### config.mk
export PLATFORM = asap7
export DESIGN_NAME = alu_issue_ctrl
export DESIGN_NICKNAME = d
export VERILOG_FILES = /design/src/rtl/alu_issue_ctrl_pkg.sv /design/src/rtl/regfile_8x16.sv /design/src/rtl/alu_issue_ctrl.sv
export SDC_FILE = /design/constraint.sdc
export NUM_CORES = 1
export LEC_CHECK = 0
export BUFFER_PORTS_ARGS = -buffer_cell BUFx2_ASAP7_75t_R
export CAP_MARGIN = 40
export CORE_ASPECT_RATIO = 0.6
export CORE_UTILIZATION = 25
export CORNER = TC
export CTS_BUF_LIST = BUFx8_ASAP7_75t_R
export DETAILED_ROUTE_END_ITERATION = 10
export SLEW_MARGIN = 25
export SYNTH_ARGS = -nofsm -noshare
export SYNTH_HDL_FRONTEND = slang
export SYNTH_SLANG_ARGS = --single-unit
### constraint.sdc
# times in ps, capacitances in fF
create_clock -name clk -period 905 [get_ports clk]
set_clock_uncertainty 20 [all_clocks]
set_input_delay 45.25 -clock clk [delete_from_list [all_inputs] [get_ports clk]]
set_output_delay 45.25 -clock clk [all_outputs]
set_load 3 [all_outputs]
### src/rtl/alu_issue_ctrl_pkg.sv
// Shared types and opcode helpers for the ALU issue/writeback controller.
// Opcode values mirror the ALU group of InstructionSet.v.
package alu_issue_ctrl_pkg;

  localparam int unsigned DATA_W   = 16;
  localparam int unsigned RF_DEPTH = 8;
  localparam int unsigned RF_AW    = 3;
  localparam int unsigned OP_W     = 5;

  localparam logic [OP_W-1:0] OP_ADD = 5'h00;
  localparam logic [OP_W-1:0] OP_ADC = 5'h01;
  localparam logic [OP_W-1:0] OP_SUB = 5'h02;
  localparam logic [OP_W-1:0] OP_INC = 5'h03;
  localparam logic [OP_W-1:0] OP_DEC = 5'h04;
  localparam logic [OP_W-1:0] OP_AND = 5'h05;
  localparam logic [OP_W-1:0] OP_OR  = 5'h06;
  localparam logic [OP_W-1:0] OP_XOR = 5'h07;
  localparam logic [OP_W-1:0] OP_NOT = 5'h08;

  typedef enum logic [1:0] {
    S_IDLE  = 2'd0,
    S_ISSUE = 2'd1,
    S_WB    = 2'd2
  } state_e;

  // Opcodes executed by the ALU; everything else is rejected at issue.
  function automatic logic is_alu_op(input logic [OP_W-1:0] op);
    case (op)
      OP_ADD, OP_ADC, OP_SUB, OP_INC, OP_DEC,
      OP_AND, OP_OR, OP_XOR, OP_NOT: is_alu_op = 1'b1;
      default:                       is_alu_op = 1'b0;
    endcase
  endfunction

  // Arithmetic ops are the only ones allowed to update the carry flag.
  function automatic logic is_arith_op(input logic [OP_W-1:0] op);
    case (op)
      OP_ADD, OP_ADC, OP_SUB, OP_INC, OP_DEC: is_arith_op = 1'b1;
      default:                                is_arith_op = 1'b0;
    endcase
  endfunction

endpackage

### src/rtl/regfile_8x16.sv
// 8x16 register file: one synchronous write port, two operand read ports
// and a debug read port, all reads combinational.
module regfile_8x16
  import alu_issue_ctrl_pkg::*;
#(
  parameter int unsigned NREGS = RF_DEPTH,
  parameter int unsigned W     = DATA_W
) (
  input  logic             clk,
  input  logic             rst,
  input  logic             we,
  input  logic [2:0]       waddr,
  input  logic [W-1:0]     wdata,
  input  logic [2:0]       raddr_a,
  output logic [W-1:0]     rdata_a,
  input  logic [2:0]       raddr_b,
  output logic [W-1:0]     rdata_b,
  input  logic [2:0]       dbg_addr,
  output logic [W-1:0]     dbg_data
);

  logic [W-1:0] mem [NREGS];

  always_ff @(posedge clk or posedge rst) begin
    if (rst) begin
      for (int unsigned i = 0; i < NREGS; i++) begin
        mem[i] <= '0;
      end
    end else if (we) begin
      mem[waddr] <= wdata;
    end
  end

  assign rdata_a  = mem[raddr_a];
  assign rdata_b  = mem[raddr_b];
  assign dbg_data = mem[dbg_addr];

endmodule

### src/rtl/alu_issue_ctrl.sv
// Issue/writeback controller in front of the registered 16-bit ALU:
// accept -> one ALU-enable cycle -> writeback of result and C/Z/S flags.
module alu_issue_ctrl
  import alu_issue_ctrl_pkg::*;
#(
  parameter int unsigned NREGS = RF_DEPTH,
  parameter int unsigned W     = DATA_W
) (
  input  logic            clk,
  input  logic            rst,
  input  logic            instr_valid,
  output logic            instr_ready,
  input  logic [4:0]      instr_op,
  input  logic [2:0]      instr_rd,
  input  logic [2:0]      instr_rs,
  input  logic [2:0]      instr_rt,
  output logic            alu_en,
  output logic [4:0]      alu_op,
  output logic [W-1:0]    alu_a,
  output logic [W-1:0]    alu_b,
  input  logic [W-1:0]    alu_out,
  input  logic            alu_cflag,
  output logic            flag_c,
  output logic            flag_z,
  output logic            flag_s,
  output logic            wb_done,
  output logic            illegal,
  input  logic [2:0]      dbg_addr,
  output logic [W-1:0]    dbg_data
);

  state_e       state, state_nxt;
  logic         accept, legal;
  logic [2:0]   rd_q;
  logic [W-1:0] rs_data, rt_data;

  regfile_8x16 #(
    .NREGS (NREGS),
    .W     (W)
  ) u_rf (
    .clk      (clk),
    .rst      (rst),
    .we       (state == S_WB),
    .waddr    (rd_q),
    .wdata    (alu_out),
    .raddr_a  (instr_rs),
    .rdata_a  (rs_data),
    .raddr_b  (instr_rt),
    .rdata_b  (rt_data),
    .dbg_addr (dbg_addr),
    .dbg_data (dbg_data)
  );

  always_ff @(posedge clk or posedge rst) begin
    if (rst) state <= S_IDLE;
    else     state <= state_nxt;
  end

  always_comb begin
    state_nxt = state;
    accept    = 1'b0;
    legal     = 1'b0;
    case (state)
      S_IDLE: begin
        accept = instr_valid;
        legal  = instr_valid && is_alu_op(instr_op);
        if (legal) state_nxt = S_ISSUE;
      end
      S_ISSUE: state_nxt = S_WB;
      S_WB:    state_nxt = S_IDLE;
      default: state_nxt = S_IDLE;
    endcase
  end

  // Handshake/strobe outputs follow the next state so they line up with it.
  always_ff @(posedge clk or posedge rst) begin
    if (rst) begin
      instr_ready <= 1'b1;
      alu_en      <= 1'b0;
      wb_done     <= 1'b0;
      illegal     <= 1'b0;
      alu_op      <= '0;
      alu_a       <= '0;
      alu_b       <= '0;
      rd_q        <= '0;
      flag_c      <= 1'b0;
      flag_z      <= 1'b0;
      flag_s      <= 1'b0;
    end else begin
      instr_ready <= (state_nxt == S_IDLE);
      alu_en      <= (state_nxt == S_ISSUE);
      wb_done     <= (state_nxt == S_WB);
      illegal     <= accept && !legal;
      if (legal) begin
        alu_op <= instr_op;
        alu_a  <= rs_data;
        alu_b  <= rt_data;
        rd_q   <= instr_rd;
      end
      // Logic ops leave carry untouched.
      if (state == S_WB) begin
        flag_z <= (alu_out == '0);
        flag_s <= alu_out[W-1];
        if (is_arith_op(alu_op)) flag_c <= alu_cflag;
      end
    end
  end

endmodule

Word level (Yosys, flattened, before mapping) --
Memory sizes are Yosys's and may differ from the RTL's. Index checks and enable logic that the tools add are counted.
Storage, ports and cells: memory bits (read-only) 16, output and inout bits 60, register bits 177, bits in writable memories 0, latch bits 0, memories 1, input bits 37
Memories:
- (no name shown) | depth 16, width 1, read ports 1, clocked after Yosys merged registers in 0, write ports 0, line alu_issue_ctrl_pkg.sv:28 | case (op)
Operators by class: shifts and indexed selects 0, reductions and logical operators 10, order comparisons 5, add/sub/neg operators 0, multiplexer cells 20, bitwise operators 4, eq/ne operators 8, div/mod/pow operators 0, $mul 0
Operator list (number):
- 16-bit binary-select mux with 3-bit select | 3
- 128-bit bitwise mux | 1
- 16-bit two-way mux | 7
- 16-bit demux with 3-bit select | 1
- 4-bit greater-or-equal comparator (second input constant) | 4
- 16-bit logical NOT | 1
- 3-bit NOT with 4-bit output | 4
- 5-bit by 2-bit == test with 1-bit output (second input constant) | 2
- 1-bit two-way mux | 6
- 5-bit by 1-bit == test with 1-bit output (second input constant) | 1
- 5-bit by 3-bit == test with 1-bit output (second input constant) | 1
- 5-bit logical NOT | 1
- 5-bit OR reduction | 1
- 2-bit by 1-bit == test with 1-bit output (second input constant) | 2
- 2-bit == test (second input constant) | 2
- 2-bit logical NOT | 2
- 4-bit by 1-bit < comparator with 1-bit output (second input constant) | 1
- 2-bit case mux with 2 select lines | 1
- 1-bit logical AND | 3
- 2-bit two-way mux | 1
- 2-bit AND reduction | 1
- 1-bit logical NOT | 1

Logic depth before layout (Yosys ltp) --
Gate-level depths: netlist of the first run. An unclocked memory read counts as a cell.
depth in word-level cells 7, gate-level depth with buffers 7

Cells and area by module --
From an unflattened synthesis of the first run, not the netlist that was laid out.
Unflattened totals: cell total of the unflattened synthesis 1234, area, all modules 165.293 um2
Modules (own cells, without submodules):
- regfile_8x16 | seq. area each 48.522 um2, area each 133.261 um2, cells each 1021, instances 1
- alu_issue_ctrl | seq. area each 17.817 um2, area each 32.032 um2, cells each 213, instances 1

Worst setup path after synthesis of the first run --
OpenSTA, ideal clock, no wires.
kind input to output, from input port dbg_addr[0], to output port dbg_data[10], data required time 839.8 ps, setup slack 636.7 ps, data arrival time 203.1 ps, stages 6, cells stage by stage BUFx3 > BUFx2 > NAND2x1 > OA211x2 > OR3x1 > AND2x2
On the way: longest elaborated chain between the ends 4
RTL lines:
- from (decl) | line alu_issue_ctrl.sv:28 | input logic [2:0] dbg_addr,
- 3-bit NOT with 4-bit output (not written as such) | line regfile_8x16.sv:36 | assign dbg_data = mem[dbg_addr];
- 16-bit binary-select mux with 3-bit select | line regfile_8x16.sv:36
- 16-bit two-way mux (not written as such) (2 in series) | line regfile_8x16.sv:36
- to (decl) | line alu_issue_ctrl.sv:29 | output logic [W-1:0] dbg_data
Every way passes these cells. The select of a mux whose other input is x is not followed.

Worst setup path after layout of the first run --
from input port dbg_addr[1], to output port dbg_data[15]
The elaborated chain is that of the path after synthesis.

==> impl_metrics.json, run 1 <==
{
  "final_cells": 1699,
  "m3_length_um": 2080,
  "vias_per_cell": 7.70,
  "synth_warnings": 1,
  "antennaDiodeCount": 0,
  "ys_ff_latch": 175,
  "yosysUniqueCellTypes": 25,
  "wl_m2_um": 2200,
  "clock-sinks": 175,
  "r2r-start": "state[0]",
  "arrival_ps": 402,
  "status": "complete, no violations",
  "rrSetupSlack_ps": 528,
  "cts-buffers-inserted": 17,
  "slowest_delay_ps": 121,
  "synthToLayoutAreaGrowth_pct": 11.5,
  "async_reset_ff_share_pct": 100,
  "port_buffers": 96,
  "wirelength_um": 4980,
  "drv_slew": 0,
  "cts_tree": "built",
  "grt_pass1_wl_um": 7080,
  "finalHoldViolCount": 0,
  "drive_gt1_share_pct": 35.8,
  "netlist.area_leader.share_pct": 39.1,
  "seqPwrFrac_pct": 43.1,
  "p_switching_w": 0.000426,
  "fmax_ghz": 2.14,
  "dieArea_sq_um": 791,
  "yosysMostFrequentCell": "NAND2x1",
  "clk_path_buf_depth": 2,
  "fp.dieH_um": 22.2,
  "insertion_delay_ps": 73,
  "fin_crit_sh_pct": 51.7,
  "via_count": 13074,
  "path_class": "primary input to output pin",
  "slew_headroom_pct": 25.9,
  "ys_seq_area_share_pct": 39.1,
  "synthTopCellsByArea": "DFFASRHQNx1 (39%), NAND2x1 (20%), OA21x2 (12%), OA211x2 (6.9%), OA31x2 (4.3%)",
  "endpoint": "dbg_data[15]",
  "power_frac_comb_pct": 42.4,
  "synth_ff_type": "DFFASRHQNx1",
  "drc": 0,
  "gp_congestion": 0.560,
  "drtIter0Drc": 229,
  "num-nets-final": 1539,
  "period_minus_slack_ps": 468,
  "fp.dieW_um": 35.6,
  "startpoint": "dbg_addr[1]",
  "design_area_sq_um": 189,
  "row_count": 74,
  "power.density_mw_per_mm2": 6020,
  "cellLeakagePower_nw": 121,
  "cp_slowest_cell": "INVx1",
  "h-tree-depth": 4,
  "yosysTopAreaCell": "DFFASRHQNx1",
  "path_max_fanout": 33,
  "p_int_w": 0.000713,
  "required_ps": 840,
  "grtUsageTotal_pct": 7.56,
  "start_util_pct": 25.3,
  "boundaryPins": 97,
  "maxCapViolCount": 0,
  "grt_pass1_vias": 11020,
  "p_clk_share_pct": 14.5,
  "holdCritPathClass": "primary input to async pin",
  "placed_area_sq_um": 182,
  "setup-violations-final": 0,
  "avgSynthCellArea_sq_um": 0.133,
  "core_sq_um": 671,
  "tightest_slew_ps": 237,
  "drt-pass1-iter-count": 4,
  "cp-start-kind": "primary input",
  "ctsResizeCount": 0,
  "cts-root-buf": "BUFx8",
  "reg2reg_to": "u_rf.mem[55]",
  "post-dp-hpwl_um": 3290,
  "wl_per_cell_um": 2.93,
  "rsz0062_at_grt": "false",
  "grt_max_degree": 115,
  "m4_wirelength_um": 590,
  "cts.reportedPaths.clkPinSlew_ps": 18,
  "overflow": 0,
  "syn_inst": 1277,
  "crit_path_frequent_cell": "BUFx2",
  "synth_common_cells": "NAND2x1 (389), OA21x2 (197), DFFASRHQNx1 (175)",
  "cp-end-kind": "output pin",
  "cp_cell_sequence": "BUFx2, INVx1, OA211x2, OR3x1, AND2x2, BUFx2",
  "ff2ff_path_depth": 5,
  "ir_worst_vdd_uv": 1320,
  "swShare_pct": 37.4,
  "final_antenna_net_count": 0,
  "cts_setup_buffers": 0,
  "setup_tns_ps": 0,
  "dpl.cell_count": 1636,
  "netlist_area_sq_um": 170
}
[layout by cell type (no fill, tap or decap)]
cell type | Yosys | routed
BUFx24 | 0 | 1
BUFx6f | 16 | 2
OA31x2 | 33 | 33
OR5x1 | 8 | 8
INVx4 | 1 | 4
AND5x1 | 1 | 1
AO33x2 | 4 | 4
DFFASRHQNx1 | 175 | 175
AOI21x1 | 1 | 1
INVx6 | 0 | 1
NAND2x1 | 389 | 389
BUFx10 | 0 | 1
OR4x1 | 4 | 4
CKINVDCx5p33 | 0 | 1
OR2x2 | 4 | 4
NOR2x1 | 6 | 6
TIEHIx1 | 1 | 175
OR3x1 | 34 | 34
AO32x1 | 24 | 24
OA211x2 | 101 | 101
INVx1 | 115 | 115
AO21x1 | 38 | 38
INVx3 | 0 | 2
OA21x2 | 197 | 197
NAND3x1 | 1 | 1
BUFx8 | 0 | 20
BUFx3 | 30 | 13
BUFx2 | 65 | 125
AND2x2 | 22 | 22
BUFx16f | 0 | 5
INVx2 | 3 | 6
[layer usage]
| metal | global-route usage [%] | share of wire [%] | vias to the layer above |
|---|---|---|---|
| M1 | - | - | 4542 |
| M2 | 19.9 | 44 | 7467 |
| M3 | 12.9 | 42 | 956 |
| M4 | 3.11 | 12 | 109 |
| M5 | 1.37 | 2.0 | 0 |
| M6 | 0 | 0 | 0 |
| M7 | 0 | 0 | - |
[cells by family after synthesis]
logic type             after synthesis  share of synthesized area (%)
AO/OA/AOI/OAI                      398                           27.1
AND/OR/NAND/NOR                    469                           24.4
other                                1                         0.0258
buffers and inverters              234                           9.45
flip-flops                         175                           39.1
[sequential cells by signal, indices dropped and copies added, names as in the netlist]
name         count
state            2
alu_b           16
u_rf.mem       128
illegal          1
alu_op           5
flag_c           1
flag_z           1
alu_a           16
rd_q             3
instr_ready      1
flag_s           1
[power by group through the flow]
stage,logic [W],clock network [W],registers (W)
finish,0.000483,0.000165,0.000491
global route,0.000507,0.000176,0.000499
CTS,0.000482,0.000168,0.000491
detailed placement,0.000477,0,0.000495
global placement,0.000472,0,0.000495
floorplan,0.000410,0,0.000479
[worst min-delay path by stage]
stage	startpoint	endpoint	depth (start not counted)	slack, ps
4_1_cts	alu_out[7]	u_rf.mem[119]	3	3
3_5_place_dp	flag_z	flag_z	1	39
6_report	rst	u_rf.mem[119]	4	4
2_1_floorplan	instr_op[0]	alu_op[0]	1	36
3_3_place_gp	flag_z	flag_z	1	38
5_1_grt	alu_out[12]	u_rf.mem[12]	3	0.5
[worst max-delay path: cells and delay by family]
kind | cells | cell delay [ps]
AOI/OAI and AO/OA | 1 | 85
and+or+nand+nor | 2 | 56
buffers and inverters | 3 | 209
[final cells by class]
cell class	count	area, sq um
timing repair buffer	147	12.8
sequential	175	66.3
clock buffer	20	3.50
multi-input combinational	867	87.3
tie	175	7.65
tap	186	5.42
clock inverter	10	0.977
inverter	119	5.34
fill	3074	482
[through the flow]
stage | total power [W] | hold WS [ps] | utilization [%] | setup WS [ps]
CTS | 0.00114 | 3.34 | 28.2 | 456
global route | 0.00118 | 0.483 | 28.2 | 439
detailed placement | 0.000973 | 39.1 | 27.1 | 458
floorplan | 0.000889 | 35.9 | - | 175
global placement | 0.000967 | 38.1 | 26.9 | 456
finish | 0.00114 | 4.12 | 28.2 | 437
[timing repair]
| item | 4_1_cts | 5_1_grt |
|---|---|---|
| setup endpoints to repair | 0 | 0 |
| endpoints found under the hold margin | 191 | 0 |
| hold buffers | 32 | 0 |
No activity file was read; power rests on OpenSTA's default activity.
==> run 2, diff against run 1 <==
==> constraint.sdc (replaced) <==
# times in ps, capacitances in fF
create_clock -name clk -period 430 [get_ports clk]
set_clock_uncertainty 20 [all_clocks]
set_input_delay 21.5 -clock clk [delete_from_list [all_inputs] [get_ports clk]]
set_output_delay 21.5 -clock clk [all_outputs]
set_load 3 [all_outputs]
==> impl_metrics.json, run 2 (synthesis results as in run 1) <==
{
  "status": "complete, no violations",
  "reg_top3": "u_rf.mem (128), alu_a (16), alu_b (16)",
  "cp-end-kind": "flop",
  "largest-register": "u_rf.mem",
  "antennaDiodeCount": 0,
  "r2r-start": "state[1]",
  "cp.depth": 5,
  "path_max_fanout": 44,
  "maxCapViolCount": 0,
  "ctsResizeCount": 0,
  "cts_tree": "built",
  "fill_cells": 3071,
  "rsz0062_at_grt": "false",
  "largest_reg_flops": 128,
  "drt-pass1-iter-count": 4,
  "slew_headroom_pct": 27.2,
  "cts-root-buf": "BUFx8",
  "cts-buffers-inserted": 17,
  "mostFrequentLayoutCells": "NAND2x1 (389), OA21x2 (197), DFFASRHQNx1 (175), TIEHIx1 (175), BUFx2 (152)",
  "ctsHoldBuffers": 59,
  "fp.dieH_um": 22.2,
  "power.density_mw_per_mm2": 12500,
  "start_util_pct": 25.3,
  "port_buffers": 96,
  "cp-start-kind": "flop",
  "boundaryPins": 97,
  "cts_setup_buffers": 0,
  "wl_per_cell_um": 2.87,
  "setup-violations-final": 0,
  "cpLargestDelayFamily": "simple AND/OR/NAND/NOR gates",
  "wirelength_um": 4990,
  "overflow": 0,
  "gp_congestion": 0.570,
  "cp_cell_sequence": "NAND3x1, OR3x1, BUFx6f, NAND2x1, OA31x2",
  "vias_per_cell": 7.60,
  "drc": 0,
  "arrival_ps": 369,
  "fmax_ghz": 2.95,
  "num-nets-final": 1577,
  "drive_gt1_share_pct": 37.5,
  "via_count": 13221,
  "drv_slew": 0,
  "cp_slowest_cell": "DFFASRHQNx1",
  "tightest_slew_ps": 233,
  "grt_pass1_vias": 11097,
  "synthToLayoutAreaGrowth_pct": 12.8,
  "layout_commonest_cell": "NAND2x1",
  "clock-sinks": 175,
  "post-dp-hpwl_um": 3240,
  "core_sq_um": 671,
  "grt_max_degree": 97,
  "startpoint": "state[1]",
  "reg2reg_to": "alu_a[7]",
  "grt_pass1_wl_um": 7130,
  "clk_path_buf_depth": 2,
  "fin_crit_sh_pct": 78.9,
  "insertion_delay_ps": 69,
  "endpoint": "alu_a[7]",
  "cellLeakagePower_nw": 122,
  "setup_tns_ps": 0,
  "worst-path-buf-inv": 1,
  "rrSetupSlack_ps": 91,
  "fp.dieW_um": 35.6,
  "finalHoldViolCount": 0,
  "hold_slack_ps": 4.11,
  "ff2ff_path_depth": 5,
  "holdCritPathClass": "primary input to flop",
  "row_count": 74,
  "required_ps": 460,
  "final_antenna_net_count": 0,
  "slowest_delay_ps": 93,
  "period_minus_slack_ps": 339,
  "ir_worst_vdd_uv": 3040,
  "drtIter0Drc": 414,
  "cts.reportedPaths.clkPinSlew_ps": 19,
  "grtUsageTotal_pct": 7.52,
  "dieArea_sq_um": 791,
  "path_class": "flop to flop",
  "h-tree-depth": 4
}
-- run 2: cell count changes in the layout (fill, tap and decap cells not counted) --
| cell | change |
|---|---|
| BUFx2 | +27 |
| BUFx3 | +12 |
| INVx5 | +6 |
| BUFx16f | -5 |
| BUFx6f | +5 |
| BUFx8 | -3 |
| INVx6 | +2 |
| BUFx10 | -1 |
| CKINVDCx5p33 | -1 |
| CKINVDCx6p67 | +1 |
| INVx2 | -1 |
| INVx3 | -1 |
| INVx4 | -1 |
-- run 2: power by group --
| part | switching (W) | internal [W] | leakage (nW) |
|---|---|---|---|
| Clock | 0.000200 | 0.000153 | 5.74 |
| Combinational | 0.000427 | 0.000581 | 86.0 |
| Sequential | 0.000279 | 0.000758 | 30.4 |
| Total | 0.000906 | 0.00149 | 122 |
-- run 2: worst min-delay path by stage --
stage                 from            to  slack (ps)  cells after the start
3_3_place_gp           rst  u_rf.mem[80]          24                      2
3_5_place_dp           rst  u_rf.mem[80]          24                      2
4_1_cts        instr_valid       illegal         0.8                      5
2_1_floorplan  instr_op[0]     alu_op[0]          12                      1
5_1_grt        instr_valid       illegal           2                      5
6_report       alu_out[12]  u_rf.mem[12]           4                      4
-- run 2: through the flow --
step	cells	total power (W)	utilization (%)	instance area, sq um	worst slack (ps)
4_1_cts	1738	0.00240	28.5	191	104
3_3_place_gp	1647	0.00203	27.1	182	114
5_1_grt	1739	0.00248	28.5	191	88.5
2_1_floorplan	1451	0.00187	-	177	54.8
6_report	1739	0.00240	28.5	191	90.8
3_5_place_dp	1647	0.00204	27.1	182	110
-- run 2: layout make-up --
type / count / area [sq um] / area share, %
tie cells: 175 / 7.65 / 4.00
repair buffers: 185 / 14.7 / 7.69
clock buffers: 17 / 2.97 / 1.55
well taps: 186 / 5.42 / 2.83
flip-flops and latches: 175 / 66.3 / 34.7
multi-input cells: 867 / 87.3 / 45.6
inverters: 119 / 5.35 / 2.80
clock inverters: 15 / 1.62 / 0.845
-- run 2: worst reg2reg max path, delay by kind of cell, from the launching register on --
family | cells | stage delay, ps
buf+inv | 1 | 30
compound gates | 1 | 34
flops | 1 | 93
simple gates | 3 | 144
-- run 2: routing by layer --
layer | part of all wire (%) | track usage (%) | wire (um) | vias up
M1 | - | - | - | 4620
M2 | 44 | 19.9 | 2180 | 7535
M3 | 42 | 12.8 | 2080 | 966
M4 | 13 | 3.29 | 654 | 100
M5 | 1.5 | 0.997 | 77 | 0
M6 | 0 | 0 | 0 | 0
M7 | 0 | 0 | 0 | -
==> run 3, diff against run 2 <==
==> constraint.sdc (replaced) <==
# times in ps, capacitances in fF
create_clock -name clk -period 300 [get_ports clk]
set_clock_uncertainty 20 [all_clocks]
set_input_delay 15 -clock clk [delete_from_list [all_inputs] [get_ports clk]]
set_output_delay 15 -clock clk [all_outputs]
set_load 3 [all_outputs]
==> impl_metrics.json, run 3 (synthesis results as in run 1) <==
{
  "synthToLayoutAreaGrowth_pct": 22.6,
  "cts-buffers-inserted": 17,
  "drtIter0Drc": 305,
  "ff2ff_path_depth": 5,
  "clock-sinks": 175,
  "wl_per_cell_um": 2.77,
  "required_ps": 265,
  "failed_checks": "setup timing",
  "m4_wirelength_um": 798,
  "fmax_ghz": 3.33,
  "port_buffers": 96,
  "vias_per_cell": 7.35,
  "core_sq_um": 671,
  "grtUsageTotal_pct": 7.99,
  "grt_pass1_vias": 12069,
  "drive_gt1_share_pct": 44.2,
  "dieArea_sq_um": 791,
  "clk_path_buf_depth": 2,
  "gp_congestion": 0.592,
  "antennaDiodeCount": 0,
  "path_max_fanout": 4,
  "post-dp-hpwl_um": 3550,
  "tightest_slew_ps": 186,
  "rrSetupSlack_ps": 12,
  "mostFrequentLayoutCells": "NAND2x1 (389), OA21x2 (197), DFFASRHQNx1 (175), TIEHIx1 (175), BUFx2 (155)",
  "m3_length_um": 2120,
  "start_util_pct": 25.3,
  "insertion_delay_ps": 70,
  "via_count": 13999,
  "finalHoldViolCount": 0,
  "holdCritPathClass": "primary input to flop",
  "cts_tree": "built",
  "fp.dieH_um": 22.2,
  "largest-register": "u_rf.mem",
  "rsz0062_at_grt": "true",
  "setup_tns_ps": -0.520,
  "period_minus_slack_ps": 301,
  "final_antenna_net_count": 0,
  "arrival_ps": 266,
  "maxCapViolCount": 0,
  "h-tree-depth": 4,
  "drv_slew": 0,
  "r2r-start": "rd_q[0]",
  "path_class": "flop to output pin",
  "power.density_mw_per_mm2": 18600,
  "wirelength_um": 5280,
  "holdCritStartpoint": "alu_out[2]",
  "grt_max_degree": 46,
  "overflow": 0,
  "cp-end-kind": "output pin",
  "fin_crit_sh_pct": 100,
  "ir_worst_vdd_uv": 4750,
  "num-nets-final": 1743,
  "fin_ws_ps": -0.520,
  "reg2reg_to": "u_rf.mem[115]",
  "grt_pass1_wl_um": 7600,
  "largest_reg_flops": 128,
  "drt-pass1-iter-count": 4,
  "place_ws_ps": 9.91,
  "reg_top3": "u_rf.mem (128), alu_a (16), alu_b (16)",
  "slew_headroom_pct": 42.0,
  "cts.reportedPaths.clkPinSlew_ps": 21,
  "boundaryPins": 97,
  "drc": 0,
  "layout_commonest_cell": "NAND2x1",
  "cp-start-kind": "flop",
  "status": "finished, violations left",
  "min_delay_worst_endpoint": "u_rf.mem[18]",
  "fp.dieW_um": 35.6,
  "cts-root-buf": "BUFx8",
  "hold_depth": 4,
  "setup-violations-final": 1,
  "row_count": 74,
  "cellLeakagePower_nw": 146,
  "wl_m2_um": 2280
}
-- run 3: worst max-delay path by stage --
stage,start,to,slack (ps),depth (start not counted)
finish,u_rf.mem[65],dbg_data[1],-0.5,5
global route,u_rf.mem[65],dbg_data[1],-12,5
detailed placement,state[0],rd_q[1],10,6
floorplan,state[1],u_rf.mem[89],37,6
global placement,state[0],u_rf.mem[86],11,5
CTS,u_rf.mem[65],dbg_data[1],-9,5
-- run 3: cell type report --
class,instances,area [sq um]
clock buffers,17,2.97
multi-input cells,867,87.5
inverters,119,5.50
clock inverters,15,1.79
well taps,186,5.42
flip-flops and latches,175,66.3
tie cells,175,7.65
fillers,3147,463
repair buffers,351,31.0
-- run 3: power breakdown --
| group | leakage [nW] | switching [W] | internal [W] |
|---|---|---|---|
| logic | 110 | 0.000906 | 0.00115 |
| clock network | 5.68 | 0.000288 | 0.000218 |
| registers | 30.4 | 0.000231 | 0.00108 |
| total | 146 | 0.00142 | 0.00246 |
-- run 3: timing repair --
item                       4_1_cts  5_1_grt
resized for setup               20       24
setup buffers                  105       22
pin swaps                       10       38
hold endpoints to repair       300        1
setup endpoints to repair       16       82
hold buffers                    77        1
-- run 3: worst max-delay path, stage by stage (launching register included) --
cell,delay (ps)
DFFASRHQNx1,74
NAND2x1,12
OA211x2,36
OR3x1,30
AND2x2,23
BUFx6f,19
-- run 3: layer usage --
layer,share of wire [%],vias up,track usage (%)
M1,-,4952,-
M2,43,7829,21.5
M7,0,-,0
M5,1.6,2,1.04
M6,0,0,0
M3,40,1106,13.2
M4,15,110,3.62
-- run 3: per-stage QoR --
stage	instances	hold slack, ps	power, W	util (%)	instance area [sq um]
after floorplan	1451	5.67	0.00268	-	177
after global placement	1668	13.3	0.00294	27.6	185
after detailed placement	1668	13.1	0.00295	27.6	185
after CTS	1882	0.00158	0.00379	30.6	205
after global routing	1905	1.04	0.00401	31.0	208
final	1905	2.90	0.00388	31.0	208
